==> config.mk <==
export PLATFORM = ihp-sg13g2
export DESIGN_NAME = oled_request_scheduler
export DESIGN_NICKNAME = d
export VERILOG_FILES = /design/src/rtl/oled_request_scheduler.sv
export SDC_FILE = /design/constraint.sdc
export NUM_CORES = 1
export LEC_CHECK = 0
export BUFFER_PORTS_ARGS = -buffer_cell sg13g2_buf_4
export CAP_MARGIN = 25
export CELL_PAD_IN_SITES_DETAIL_PLACEMENT = 1
export CELL_PAD_IN_SITES_GLOBAL_PLACEMENT = 1
export CORE_MARGIN = 20
export CORE_UTILIZATION = 30
export DETAILED_ROUTE_END_ITERATION = 8
export GPL_TIMING_DRIVEN = 0
export MAX_ROUTING_LAYER = Metal4
export PLACE_DENSITY = 0.65
export SYNTH_ARGS = -nofsm -noshare
export SYNTH_HDL_FRONTEND = slang
export SYNTH_SLANG_ARGS = --single-unit
==> constraint.sdc <==
create_clock -name i_CLK -period 3.15 [get_ports i_CLK]
set_input_delay 0.63 -clock i_CLK [delete_from_list [all_inputs] [get_ports i_CLK]]
set_output_delay 0.63 -clock i_CLK [all_outputs]
set_load 0.005 [all_outputs]
==> src/rtl/oled_request_scheduler.sv <==
// oled_request_scheduler
//   Sequences an SSD1331 OLED interface for several requesters: power-on,
//   draw, clear and power-off. Requests latch into sticky pending bits and
//   are arbitrated by fixed priority in IDLE. The block drives the
//   interface's mode/start handshake and waits for ready to fall, then rise.
//   It also powers on automatically after reset, can refresh periodically,
//   and times out the handshake.
//
// Ports
//   i_CLK, i_RST_N       clock, asynchronous active-low reset
//   i_REQ_DRAW/CLEAR/OFF request inputs (pulse or level)
//   i_BG_COLOR           requested background colour
//   i_OLED_READY         interface ready (low while an operation runs)
//   o_MODE               00 ON, 01 DRAW, 10 CLEAR, 11 OFF
//   o_START              start strobe, START_CYCLES long
//   o_BG_COLOR           colour latched at grant
//   o_GRANT              one-hot {OFF,CLEAR,DRAW,ON} in service
//   o_BUSY               not IDLE
//   o_POWERED            display on
//   o_DONE / o_TIMEOUT   one-cycle completion / handshake-failure pulses
//
// Optional feature: define OLED_SCHED_COLOR_TRACK_EN to queue a DRAW
//   automatically when i_BG_COLOR differs from the last drawn colour for
//   two consecutive powered IDLE cycles.
module oled_request_scheduler #(
  parameter int N_COLOR_BITS   = 8,
  parameter int START_CYCLES   = 20,
  parameter int ACK_CYCLES     = 64,
  parameter int TIMEOUT_CYCLES = 50000000,
  parameter int REFRESH_CYCLES = 0
) (
  input  logic                    i_CLK,
  input  logic                    i_RST_N,
  input  logic                    i_REQ_DRAW,
  input  logic                    i_REQ_CLEAR,
  input  logic                    i_REQ_OFF,
  input  logic [N_COLOR_BITS-1:0] i_BG_COLOR,
  input  logic                    i_OLED_READY,
  output logic [1:0]              o_MODE,
  output logic                    o_START,
  output logic [N_COLOR_BITS-1:0] o_BG_COLOR,
  output logic [3:0]              o_GRANT,
  output logic                    o_BUSY,
  output logic                    o_POWERED,
  output logic                    o_DONE,
  output logic                    o_TIMEOUT
);

  typedef enum logic [2:0] {
    S_IDLE,
    S_WAIT_RDY,
    S_START,
    S_WAIT_ACK,
    S_WAIT_DONE,
    S_COMPLETE,
    S_FAIL
  } state_t;

  localparam int MAX_SA  = (START_CYCLES > ACK_CYCLES) ? START_CYCLES : ACK_CYCLES;
  localparam int CNT_MAX = (MAX_SA > TIMEOUT_CYCLES) ? MAX_SA : TIMEOUT_CYCLES;
  localparam int CW      = $clog2(CNT_MAX + 1);

  localparam logic [CW-1:0] START_LAST = CW'(START_CYCLES - 1);
  localparam logic [CW-1:0] ACK_LAST   = CW'(ACK_CYCLES - 1);
  localparam logic [CW-1:0] TO_LAST    = CW'(TIMEOUT_CYCLES - 1);

  localparam int RW = (REFRESH_CYCLES > 1) ? $clog2(REFRESH_CYCLES) : 1;
  localparam logic [RW-1:0] REF_LAST = RW'((REFRESH_CYCLES > 0) ? REFRESH_CYCLES - 1 : 0);

  state_t         state, state_n;
  logic [CW-1:0]  cnt;
  logic [RW-1:0]  ref_cnt;
  logic           ref_hit;
  logic           track_hit;

  logic           pend_on, pend_draw, pend_clear, pend_off;
  logic [3:0]     grant_n;
  logic [1:0]     mode_n;
  logic           drop_on, drop_off;
  logic           grant_issue;

  // Arbitration. While unpowered, any display work first needs ON; the
  // draw/clear bits stay pending and are served after power-up.
  always_comb begin
    grant_n  = '0;
    mode_n   = 2'b00;
    drop_on  = 1'b0;
    drop_off = 1'b0;
    if (!o_POWERED) begin
      drop_off = pend_off;
      if (pend_on || pend_draw || pend_clear) begin
        grant_n = 4'b0001;
        mode_n  = 2'b00;
      end
    end else begin
      drop_on = pend_on;
      if (pend_off) begin
        grant_n = 4'b1000;
        mode_n  = 2'b11;
      end else if (pend_clear) begin
        grant_n = 4'b0100;
        mode_n  = 2'b10;
      end else if (pend_draw) begin
        grant_n = 4'b0010;
        mode_n  = 2'b01;
      end
    end
  end

  assign grant_issue = (state == S_IDLE) && (grant_n != 4'b0000);

  always_comb begin
    state_n = state;
    case (state)
      S_IDLE:      if (grant_issue) state_n = S_WAIT_RDY;
      S_WAIT_RDY:  if (i_OLED_READY) state_n = S_START;
      S_START:     if (cnt >= START_LAST) state_n = S_WAIT_ACK;
      S_WAIT_ACK: begin
        if (!i_OLED_READY)         state_n = S_WAIT_DONE;
        else if (cnt >= ACK_LAST)  state_n = S_FAIL;
      end
      S_WAIT_DONE: begin
        if (i_OLED_READY)          state_n = S_COMPLETE;
        else if (cnt >= TO_LAST)   state_n = S_FAIL;
      end
      S_COMPLETE:  state_n = S_IDLE;
      S_FAIL:      state_n = S_IDLE;
      default:     state_n = S_IDLE;
    endcase
  end

  assign o_START   = (state == S_START);
  assign o_BUSY    = (state != S_IDLE);
  assign o_DONE    = (state == S_COMPLETE);
  assign o_TIMEOUT = (state == S_FAIL);

  // State, wait counter (restarts on every state change, saturates) and
  // the registered operation outputs.
  always_ff @(posedge i_CLK or negedge i_RST_N) begin
    if (!i_RST_N) begin
      state      <= S_IDLE;
      cnt        <= '0;
      o_MODE     <= 2'b00;
      o_GRANT    <= '0;
      o_BG_COLOR <= '0;
      o_POWERED  <= 1'b0;
    end else begin
      state <= state_n;
      if (state_n != state)  cnt <= '0;
      else if (cnt != '1)    cnt <= cnt + CW'(1);

      if (grant_issue) begin
        o_MODE     <= mode_n;
        o_GRANT    <= grant_n;
        o_BG_COLOR <= i_BG_COLOR;
      end
      if (state == S_COMPLETE) begin
        if (o_GRANT[0]) o_POWERED <= 1'b1;
        if (o_GRANT[3]) o_POWERED <= 1'b0;
      end
      if (state == S_COMPLETE || state == S_FAIL) o_GRANT <= '0;
    end
  end

  // Pending bits: a same-cycle set always beats a clear, so a request
  // arriving in its own grant cycle is not lost.
  logic clr_on, clr_draw, clr_clear, clr_off;
  logic set_on, set_draw, set_clear, set_off;
  logic failing;

  assign failing   = (state == S_FAIL);
  assign clr_on    = (grant_issue && grant_n[0]) || ((state == S_IDLE) && drop_on);
  assign clr_draw  = grant_issue && grant_n[1];
  assign clr_clear = grant_issue && grant_n[2];
  assign clr_off   = (grant_issue && grant_n[3]) || ((state == S_IDLE) && drop_off);
  assign set_on    = failing && o_GRANT[0];
  assign set_draw  = i_REQ_DRAW  || (failing && o_GRANT[1]) || ref_hit || track_hit;
  assign set_clear = i_REQ_CLEAR || (failing && o_GRANT[2]);
  assign set_off   = i_REQ_OFF   || (failing && o_GRANT[3]);

  always_ff @(posedge i_CLK or negedge i_RST_N) begin
    if (!i_RST_N) begin
      pend_on    <= 1'b1;
      pend_draw  <= 1'b0;
      pend_clear <= 1'b0;
      pend_off   <= 1'b0;
    end else begin
      pend_on    <= (pend_on    && !clr_on)    || set_on;
      pend_draw  <= (pend_draw  && !clr_draw)  || set_draw;
      pend_clear <= (pend_clear && !clr_clear) || set_clear;
      pend_off   <= (pend_off   && !clr_off)   || set_off;
    end
  end

  // Refresh timer runs only while powered and restarts from zero on power-up.
  assign ref_hit = (REFRESH_CYCLES > 0) && o_POWERED && (ref_cnt == REF_LAST);

  always_ff @(posedge i_CLK or negedge i_RST_N) begin
    if (!i_RST_N) begin
      ref_cnt <= '0;
    end else if (!o_POWERED || (REFRESH_CYCLES == 0) || ref_hit) begin
      ref_cnt <= '0;
    end else begin
      ref_cnt <= ref_cnt + RW'(1);
    end
  end

`ifdef OLED_SCHED_COLOR_TRACK_EN
  logic [N_COLOR_BITS-1:0] last_color;
  logic                    diff, diff_q;

  // Two consecutive differing cycles debounce switch inputs; no new set while
  // a draw is already pending, so the grant cycle does not re-arm it.
  assign diff      = (state == S_IDLE) && o_POWERED && (i_BG_COLOR != last_color);
  assign track_hit = diff && diff_q && !pend_draw;

  always_ff @(posedge i_CLK or negedge i_RST_N) begin
    if (!i_RST_N) begin
      last_color <= '0;
      diff_q     <= 1'b0;
    end else begin
      diff_q <= diff;
      if (grant_issue && grant_n[1]) last_color <= i_BG_COLOR;
    end
  end
`else
  assign track_hit = 1'b0;
`endif

endmodule

==> impl_metrics.env, run 1 <==
export IMPL_fin_ws_ns=1.25
export IMPL_routed_wl_metal4_um=44
export IMPL_route_detailed_drc=0
export IMPL_cpMostUsedCell="buf_1"
export IMPL_synth_area_um2=4490
export IMPL_synth_top_area_share_pct=52.4
export IMPL_syn_inst=258
export IMPL_grt_ovfl_total=0
export IMPL_drive_gt1_share_pct=15.8
export IMPL_cpPeakStageDelay_ns=0.27
export IMPL_synth_yosys_seq_area_share_pct=52.4
export IMPL_timing_fmax_ghz=0.527
export IMPL_n_antenna_cell=0
export IMPL_syn_to_final_growth_pct=15.2
export IMPL_grt_use_total_pct=6.44
export IMPL_cp_end_kind="primary output"
export IMPL_dr_wl_metal3_mm=3.85
export IMPL_vias_per_cell=6.52
export IMPL_status="finished clean"
export IMPL_fp_dieH_um=162
export IMPL_critPathMaxFanout=8
export IMPL_synth_nets=272
export IMPL_synth_top_cell_by_area="dfrbpq_1"
export IMPL_cts_resized_gates=0
export IMPL_grt_pass1_vias=2280
export IMPL_static_leakage_power_uw=0.569
export IMPL_boundaryPins=33
export IMPL_cts_tree="done"
export IMPL_rows=31
export IMPL_drt_wirelength_per_cell_um=27.3
export IMPL_antenna_found_initial=0
export IMPL_min_period_over_period_pct=60.2
export IMPL_top_layer="Metal4"
export IMPL_synth_area_per_cell_um2=17.4
export IMPL_drtIter0Drc=86
export IMPL_cap_violations=0
export IMPL_fillers=1000
export IMPL_tightest_slew_ns=0.363
export IMPL_numCtsBuffers=9
export IMPL_power_density_nw_per_um2=350
export IMPL_rsz0062_at_grt="no"
export IMPL_min_from="pend_on"
export IMPL_first_pass_iters=4
export IMPL_core_area_um2=14300
export IMPL_hold_viol_final=0
export IMPL_max_slew_margin_pct=85.5
export IMPL_vdd_drop_max_uv=4350
export IMPL_gp_congestion=0.573
export IMPL_clock_sinks=48
export IMPL_crit_path_start="state[0]"
export IMPL_worstPathArrival_ns=1.27
export IMPL_critPathLaunchType="register"
export IMPL_critical_path_class="reg -> out"
export IMPL_final_nets=327
export IMPL_cts_setup_buffers=0
export IMPL_port_buffers=32
export IMPL_dp_hpwl_mm=6.56
export IMPL_drv_fanout=0
export IMPL_drt_total_wl_mm=8.48
export IMPL_synth_area_leaders="dfrbpq_1 52%, and2_1 6.1%, xnor2_1 4.8%, nand2_1 3.7%, a21oi_1 3.4%"
export IMPL_grt_max_degree=9
export IMPL_ys_types=30
export IMPL_r2r_start="cnt[16]"
export IMPL_vias=2028
export IMPL_clock_skew_ns=0.00610
export IMPL_multi_input_area_um2=2010
export IMPL_path_clk_slew_ns=0.05
export IMPL_path_cells="buf_1, buf_1, nand2b_1, nor2_1, buf_4"
export IMPL_seq_area_um2=2350
export IMPL_dieArea_um2=26400
export IMPL_clock_path_buffers=2
export IMPL_start_util_pct=31.4
export IMPL_setup_violations=0
export IMPL_r2r_setup_slack_ns=1.44
export IMPL_final_max_slew_viol_count=0
export IMPL_grt_first_pass_wirelength_mm=14.1
export IMPL_setup_tns_ns=0
export IMPL_dp_slack_ns=1.19
export IMPL_worstPathRequired_ns=2.52
export IMPL_cts_hold_buf=0
export IMPL_ys_warn_count=1
export IMPL_root_buffer="buf_4"
export IMPL_period_minus_slack_ns=1.90
export IMPL_ys_ff_latch=48
export IMPL_hold_class="reg -> reg"
export IMPL_htreeDepth=3
export IMPL_clk_latency_ns=0.23
export IMPL_taps=0
export IMPL_die_width_um=162
export IMPL_wl_metal2_mm=4.58
export IMPL_crit_slowest_cell="nor2_1"
export IMPL_postRouteAntennaNets=0
-- cells in the final DEF, fill, tap and decap left out, drive strengths merged, types with 5 or more instances in the layout --
cell type,n
buf,59
dfrbpq,48
and2,30
nand2,23
a21oi,17
nor2,15
xnor2,15
inv,12
nand3,9
nor3,8
nand4,8
o21ai,8
mux2,8
a22oi,6
and3,6
nor4,6
or2,5
xor2,5
nor2b,5
-- worst max-delay path, delay by kind of cell (launching register included) --
kind / cells / cell delay, ns
AND/OR/NAND/NOR: 2 / 0.41
flip-flops: 1 / 0.21
buffers and inverters: 3 / 0.41
-- cell usage after synthesis --
library cell  instances
nand2_1              23
buf_2                 3
buf_8                 1
nand3b_1              1
nand4_1               8
and3_1                6
and2_1               30
nor3_1                8
nor2b_2               1
mux2_1                8
or2_1                 5
nor2b_1               4
nand3_1               9
inv_1                12
buf_1                 2
a21o_1                4
nor2_1               15
and4_1                4
nand2b_1              3
or3_2                 1
xnor2_1              15
a22oi_1               6
dfrbpq_1             48
o21ai_1               8
or3_1                 1
nor4_2                2
a21oi_1              17
xor2_1                5
a221oi_1              4
nor4_1                4
-- layout make-up --
type                    count  area share [%]
flip-flops and latches     48            45.5
repair buffers             44            10.7
plain buffers               6            1.26
inverters                  12            1.26
multi-input cells         192            38.8
clock buffers               9            2.53
-- stage by stage --
stage / hold WS (ns) / util, % / instances / instance area (um^2) / total power (uW)
after CTS: 0.315 / 36.2 / 311 / 5170 / 1830
final: 0.319 / 36.2 / 311 / 5170 / 1810
after global placement: 0.288 / 34.7 / 290 / 4960 / 1560
after detailed placement: 0.302 / 35.3 / 302 / 5040 / 1590
after global routing: 0.333 / 36.2 / 311 / 5170 / 1910
after floorplan: 0.270 / - / 258 / 4490 / 1330
-- registers in the layout, summed over array words and instances (netlist names) --
name,cells
pend_off,1
cnt,26
o_MODE,2
pend_on,1
state,3
pend_clear,1
o_GRANT,4
o_POWERED,1
o_BG_COLOR,8
pend_draw,1
-- routing by layer --
layer   vias to the layer above  GRT usage, %
Metal5                        -             -
Metal4                        0             0
Metal1                     1036             -
Metal2                      979          11.4
Metal3                       13          7.59
-- report_power, final --
group          internal [uW]  switching, uW  total (uW)
clock                    105            134         239
sequential               997           70.7        1070
combinational            265            236         501
-- cell families after synthesis --
kind of cell,after synthesis,synth area share (%)
AO/OA/AOI/OAI,39,8.92
AND/OR/NAND/NOR,125,26.1
XOR/XNOR,20,6.46
buffers and inverters,18,2.91
flip-flops,48,52.4
multiplexers,8,3.23
-- final timing paths --
kind                       cells past startpoint          to
hold / removal                                 2     pend_on
hold reg to reg                                2     pend_on
min in group asynchronous                      3      cnt[5]
setup / recovery                               5   o_TIMEOUT
max in group asynchronous                      4  o_GRANT[3]
setup reg to reg                               9     cnt[15]
Note: power is estimated with default switching activity, not from simulation.
==> run 2, diff against run 1 <==
==> constraint.sdc (replaced) <==
create_clock -name i_CLK -period 1.8 [get_ports i_CLK]
set_input_delay 0.36 -clock i_CLK [delete_from_list [all_inputs] [get_ports i_CLK]]
set_output_delay 0.36 -clock i_CLK [all_outputs]
set_load 0.005 [all_outputs]
==> run 2 against run 1 <==
Against the previous run:
- sequential share of layout area down 0.32 points
- largest power group unchanged
- critical path type is now reg -> reg
- highest routed layer unchanged
- setup slack worse by 1.1 ns
- total power up 77%
- largest cell class unchanged
- non-clock buffer count rose by 3
- sequential power rose by 75%
==> impl_metrics.env, run 2 (same netlist as run 1, synthesis figures left out) <==
export IMPL_path_cells="nor4_2, nand4_1, nor4_2, o21ai_1, a221oi_1, buf_2, buf_2, buf_2, and2_1"
export IMPL_top_register="cnt"
export IMPL_cpPeakStageDelay_ns=0.26
export IMPL_period_minus_slack_ns=1.65
export IMPL_grt_pass1_vias=2280
export IMPL_antenna_found_initial=0
export IMPL_hold_viol_final=0
export IMPL_vias=2028
export IMPL_final_cell_mix="48 x dfrbpq_1, 41 x buf_4, 30 x and2_1, 23 x nand2_1, 17 x a21oi_1"
export IMPL_gp_congestion=0.573
export IMPL_setup_tns_ns=0
export IMPL_cap_violations=0
export IMPL_vdd_drop_max_uv=7630
export IMPL_static_leakage_power_uw=0.567
export IMPL_syn_to_final_growth_pct=16.0
export IMPL_final_area_um2=5210
export IMPL_route_detailed_drc=0
export IMPL_drt_wirelength_per_cell_um=27.1
export IMPL_r2r_start="cnt[16]"
export IMPL_fillers=998
export IMPL_hold_path_cell_count=2
export IMPL_crit_cells=9
export IMPL_crit_buf_inv=3
export IMPL_grt_first_pass_wirelength_mm=14.1
export IMPL_hold_class="in -> reg"
export IMPL_drt_total_wl_mm=8.50
export IMPL_min_period_over_period_pct=91.5
export IMPL_power_density_nw_per_um2=613
export IMPL_final_nets=330
export IMPL_path_clk_slew_ns=0.05
export IMPL_taps=0
export IMPL_multi_input_area_um2=2020
export IMPL_vias_per_cell=6.46
export IMPL_dp_hpwl_mm=6.56
export IMPL_post_route_util_pct=36.5
export IMPL_worstPathRequired_ns=1.92
export IMPL_grt_use_total_pct=6.44
export IMPL_min_from="i_REQ_OFF"
export IMPL_numCtsBuffers=9
export IMPL_status="finished clean"
export IMPL_crit_slowest_cell="dfrbpq_1"
export IMPL_top_regs="cnt: 26 flops, o_BG_COLOR: 8 flops, o_GRANT: 4 flops"
export IMPL_tightest_slew_ns=0.361
export IMPL_htreeDepth=3
export IMPL_rows=31
export IMPL_clock_path_buffers=2
export IMPL_clock_sinks=48
export IMPL_rsz0062_at_grt="no"
export IMPL_cpMostUsedCell="buf_2"
export IMPL_n_antenna_cell=0
export IMPL_seq_area_um2=2350
export IMPL_r2r_cells=9
export IMPL_postRouteAntennaNets=0
export IMPL_clk_latency_ns=0.23
export IMPL_max_slew_margin_pct=85.6
export IMPL_largest_reg_flops=26
export IMPL_fp_dieH_um=162
export IMPL_layout_commonest_cell="dfrbpq_1"
export IMPL_critical_path_class="reg -> reg"
export IMPL_critPathLaunchType="register"
export IMPL_grt_ovfl_total=0
export IMPL_setup_violations=0
export IMPL_drv_fanout=0
export IMPL_cts_tree="done"
export IMPL_first_pass_iters=4
export IMPL_worstPathArrival_ns=1.77
export IMPL_min_to="pend_off"
export IMPL_dpl_instance_area_um2=5040
export IMPL_cp_end_kind="register"
export IMPL_drtIter0Drc=65
export IMPL_die_width_um=162
export IMPL_boundaryPins=33
export IMPL_port_buffers=32
export IMPL_final_max_slew_viol_count=0
export IMPL_critPathMaxFanout=8
export IMPL_total_power_uw=3190
export IMPL_clock_skew_ns=0.00605
export IMPL_r2r_setup_slack_ns=0.15
export IMPL_drive_gt1_share_pct=16.6
export IMPL_r2r_end="cnt[15]"
export IMPL_timing_fmax_ghz=0.607
export IMPL_root_buffer="buf_4"
export IMPL_dieArea_um2=26400
export IMPL_start_util_pct=31.4
export IMPL_crit_family="simple AND/OR/NAND/NOR gates"
export IMPL_core_area_um2=14300
export IMPL_grt_max_degree=9
-- run 2: worst max-delay path by stage --
stage                       start  endpoint  slack (ns)
after floorplan            cnt[3]   cnt[22]        0.51
after global placement    cnt[16]   cnt[20]        0.23
after detailed placement  cnt[16]   cnt[20]        0.07
after CTS                 cnt[16]   cnt[20]        0.04
after global routing      cnt[25]   cnt[24]        0.04
final                     cnt[16]   cnt[15]        0.15
-- run 2: power by group --
group	internal, uW	switching [uW]
combinational	483	422
clock	184	234
sequential	1740	124
total	2410	779
-- run 2: what timing repair did --
| item | in CTS | in global routing |
|---|---|---|
| setup endpoints to repair | 0 | 16 |
| hold buffers | 0 | 0 |
| setup buffers | 0 | 3 |
| gates resized for setup | 0 | 3 |
-- run 2: worst reg2reg max path, delay by kind of cell, from the launching register on --
family	cells	stage delay (ns)
buffers and inverters	3	0.37
AO/OA/AOI/OAI	2	0.23
AND/OR/NAND/NOR	4	0.67
flip-flops	1	0.26
-- run 2: layout make-up --
class,count,share of cell area [%]
buffer,6,1.25
clock buffer,9,2.51
inverter,12,1.25
multi-input combinational,192,38.8
sequential,48,45.1
timing repair buffer,47,11.1
-- run 2: routing by layer --
metal | track usage, % | wire length [um] | vias up
Metal2 | 11.4 | 4610 | 974
Metal3 | 7.59 | 3850 | 12
Metal5 | - | 0 | -
Metal1 | - | - | 1042
Metal4 | 0 | 45 | 0
-- run 2: per-stage QoR --
step	std cells	setup WS [ns]	hold slack (ns)
after floorplan	258	0.512	0.270
after global placement	290	0.232	0.288
after detailed placement	302	0.0692	0.302
after CTS	311	0.0427	0.282
after global routing	314	0.0366	0.270
final	314	0.153	0.290
==> run 3, diff against run 2 <==
--- a/config.mk
+++ b/config.mk
@@ -15,6 +15,7 @@
 export GPL_TIMING_DRIVEN = 0
 export MAX_ROUTING_LAYER = Metal4
 export PLACE_DENSITY = 0.65
+export RECOVER_POWER = 25
 export SYNTH_ARGS = -nofsm -noshare
 export SYNTH_HDL_FRONTEND = slang
 export SYNTH_SLANG_ARGS = --single-unit
==> run 3 against run 2 <==
Against the previous run:
- combinational power is essentially flat
- critical path depth unchanged
- count of clock-buffer cells in the layout stayed put
- setup slack did not move
- largest power group unchanged
- sequential cell count did not move
==> impl_metrics.env, run 3 (same netlist as run 1, synthesis figures left out) <==
export IMPL_placed_cells=302
export IMPL_gp_congestion=0.573
export IMPL_taps=0
export IMPL_layout_commonest_cell="dfrbpq_1"
export IMPL_hold_viol_final=0
export IMPL_final_nets=330
export IMPL_die_width_um=162
export IMPL_grt_pass1_vias=2280
export IMPL_numCtsBuffers=9
export IMPL_grt_ovfl_total=0
export IMPL_setup_violations=0
export IMPL_start_util_pct=31.4
export IMPL_power_density_nw_per_um2=613
export IMPL_max_slew_margin_pct=85.6
export IMPL_clock_sinks=48
export IMPL_route_detailed_drc=0
export IMPL_final_cell_mix="48 x dfrbpq_1, 40 x buf_4, 30 x and2_1, 23 x nand2_1, 17 x a21oi_1"
export IMPL_static_leakage_power_uw=0.567
export IMPL_grt_use_total_pct=6.44
export IMPL_worstPathRequired_ns=1.92
export IMPL_rows=31
export IMPL_first_pass_iters=4
export IMPL_final_max_slew_viol_count=0
export IMPL_routed_wl_metal4_um=45
export IMPL_cts_tree="done"
export IMPL_p_sw_share_pct=24.4
export IMPL_clock_skew_ns=0.00605
export IMPL_status="finished clean"
export IMPL_setup_tns_ns=0
export IMPL_dieArea_um2=26400
export IMPL_dp_hpwl_mm=6.56
export IMPL_dpl_instance_area_um2=5040
export IMPL_critical_path_class="reg -> reg"
export IMPL_port_buffers=32
export IMPL_cts_hold_buf=0
export IMPL_cap_violations=0
export IMPL_final_area_um2=5210
export IMPL_holdWs_ns=0.290
export IMPL_min_period_over_period_pct=91.5
export IMPL_drt_total_wl_mm=8.50
export IMPL_tightest_slew_ns=0.361
export IMPL_critPathMaxFanout=8
export IMPL_vias=2028
export IMPL_drtIter0Drc=65
export IMPL_grt_first_pass_wirelength_mm=14.1
export IMPL_dr_wl_metal3_mm=3.85
export IMPL_clk_latency_ns=0.23
export IMPL_critPathLaunchType="register"
export IMPL_path_clk_slew_ns=0.05
export IMPL_htreeDepth=3
export IMPL_drive_gt1_share_pct=16.2
export IMPL_hold_class="in -> reg"
export IMPL_wl_metal2_mm=4.61
export IMPL_n_antenna_cell=0
export IMPL_root_buffer="buf_4"
export IMPL_vdd_drop_max_uv=7630
export IMPL_cp_end_kind="register"
export IMPL_period_minus_slack_ns=1.65
export IMPL_power_frac_comb_pct=28.4
export IMPL_power_switching_uw=779
export IMPL_stdcell_count=314
export IMPL_top_register="cnt"
export IMPL_largest_reg_flops=26
export IMPL_timing_fmax_ghz=0.607
export IMPL_postRouteAntennaNets=0
export IMPL_antenna_found_initial=0
export IMPL_fin_ws_ns=0.153
export IMPL_dp_slack_ns=0.0692
export IMPL_drt_wirelength_per_cell_um=27.1
export IMPL_p_int_uw=2410
export IMPL_core_area_um2=14300
export IMPL_boundaryPins=33
export IMPL_rsz0062_at_grt="no"
export IMPL_clock_path_buffers=2
export IMPL_vias_per_cell=6.46
export IMPL_worstPathArrival_ns=1.77
export IMPL_grt_max_degree=9
export IMPL_seqPwrFrac_pct=58.5
export IMPL_drv_fanout=0
export IMPL_top_regs="cnt: 26 flops, o_BG_COLOR: 8 flops, o_GRANT: 4 flops"
export IMPL_syn_to_final_growth_pct=16.0
export IMPL_p_clk_share_pct=13.1
export IMPL_fp_dieH_um=162
-- run 3: changes by cell type in the layout (fill, tap and decap cells not counted), sizes merged --
cell,before,now
buf,62,61
dlygate4sd2,0,1
-- run 3: power groups by stage --
stage	logic (uW)	clock network [uW]	registers, uW
after CTS	904	432	1870
final	905	418	1870
after detailed placement	893	0	1890
after global placement	848	0	1880
after global routing	1010	480	1890
after floorplan	473	0	1860
-- run 3: path summary, 6_finish.rpt --
kind | startpoint | end | slack, ns | depth (start not counted)
max in group asynchronous | i_RST_N | o_GRANT[3] | 0.65 | 4
hold / removal | i_REQ_OFF | pend_off | 0.29 | 2
setup reg to reg | cnt[16] | cnt[15] | 0.15 | 9
min in group asynchronous | i_RST_N | cnt[5] | 0.74 | 3
hold reg to reg | pend_on | pend_on | 0.32 | 2
setup / recovery | cnt[16] | cnt[15] | 0.15 | 9
-- run 3: final cells by class --
class	count	area [um^2]
Fill cell	998	9080
Inverter	12	65.3
Timing Repair Buffer	47	577
Multi-Input combinational cell	192	2020
Sequential cell	48	2350
Buffer	6	65.3
Clock buffer	9	131
-- run 3: critical path, stage by stage, from the launching register on --
cell,delay (ns)
dfrbpq_1,0.26
nor4_2,0.18
nand4_1,0.18
nor4_2,0.21
o21ai_1,0.09
a221oi_1,0.14
buf_2,0.14
buf_2,0.10
buf_2,0.13
and2_1,0.10
-- run 3: metrics by stage --
stage	power, uW	utilization (%)
floorplan	2330	-
global placement	2730	34.7
detailed placement	2780	35.3
CTS	3200	36.2
global route	3370	36.5
finish	3190	36.5
-- run 3: per-layer routing --
metal   GRT usage (%)  vias to the layer above  share of wire, %
Metal1              -                     1042                 -
Metal2           11.4                      974                54
Metal3           7.59                       12                45
Metal4              0                        0              0.53
Metal5              -                        -                 0
-- run 3: what timing repair did --
action | in CTS | in global routing
endpoints found under the setup margin | 0 | 16
endpoints found under the hold margin | 0 | 0
setup buffers | 0 | 3
gates resized for setup | 0 | 3
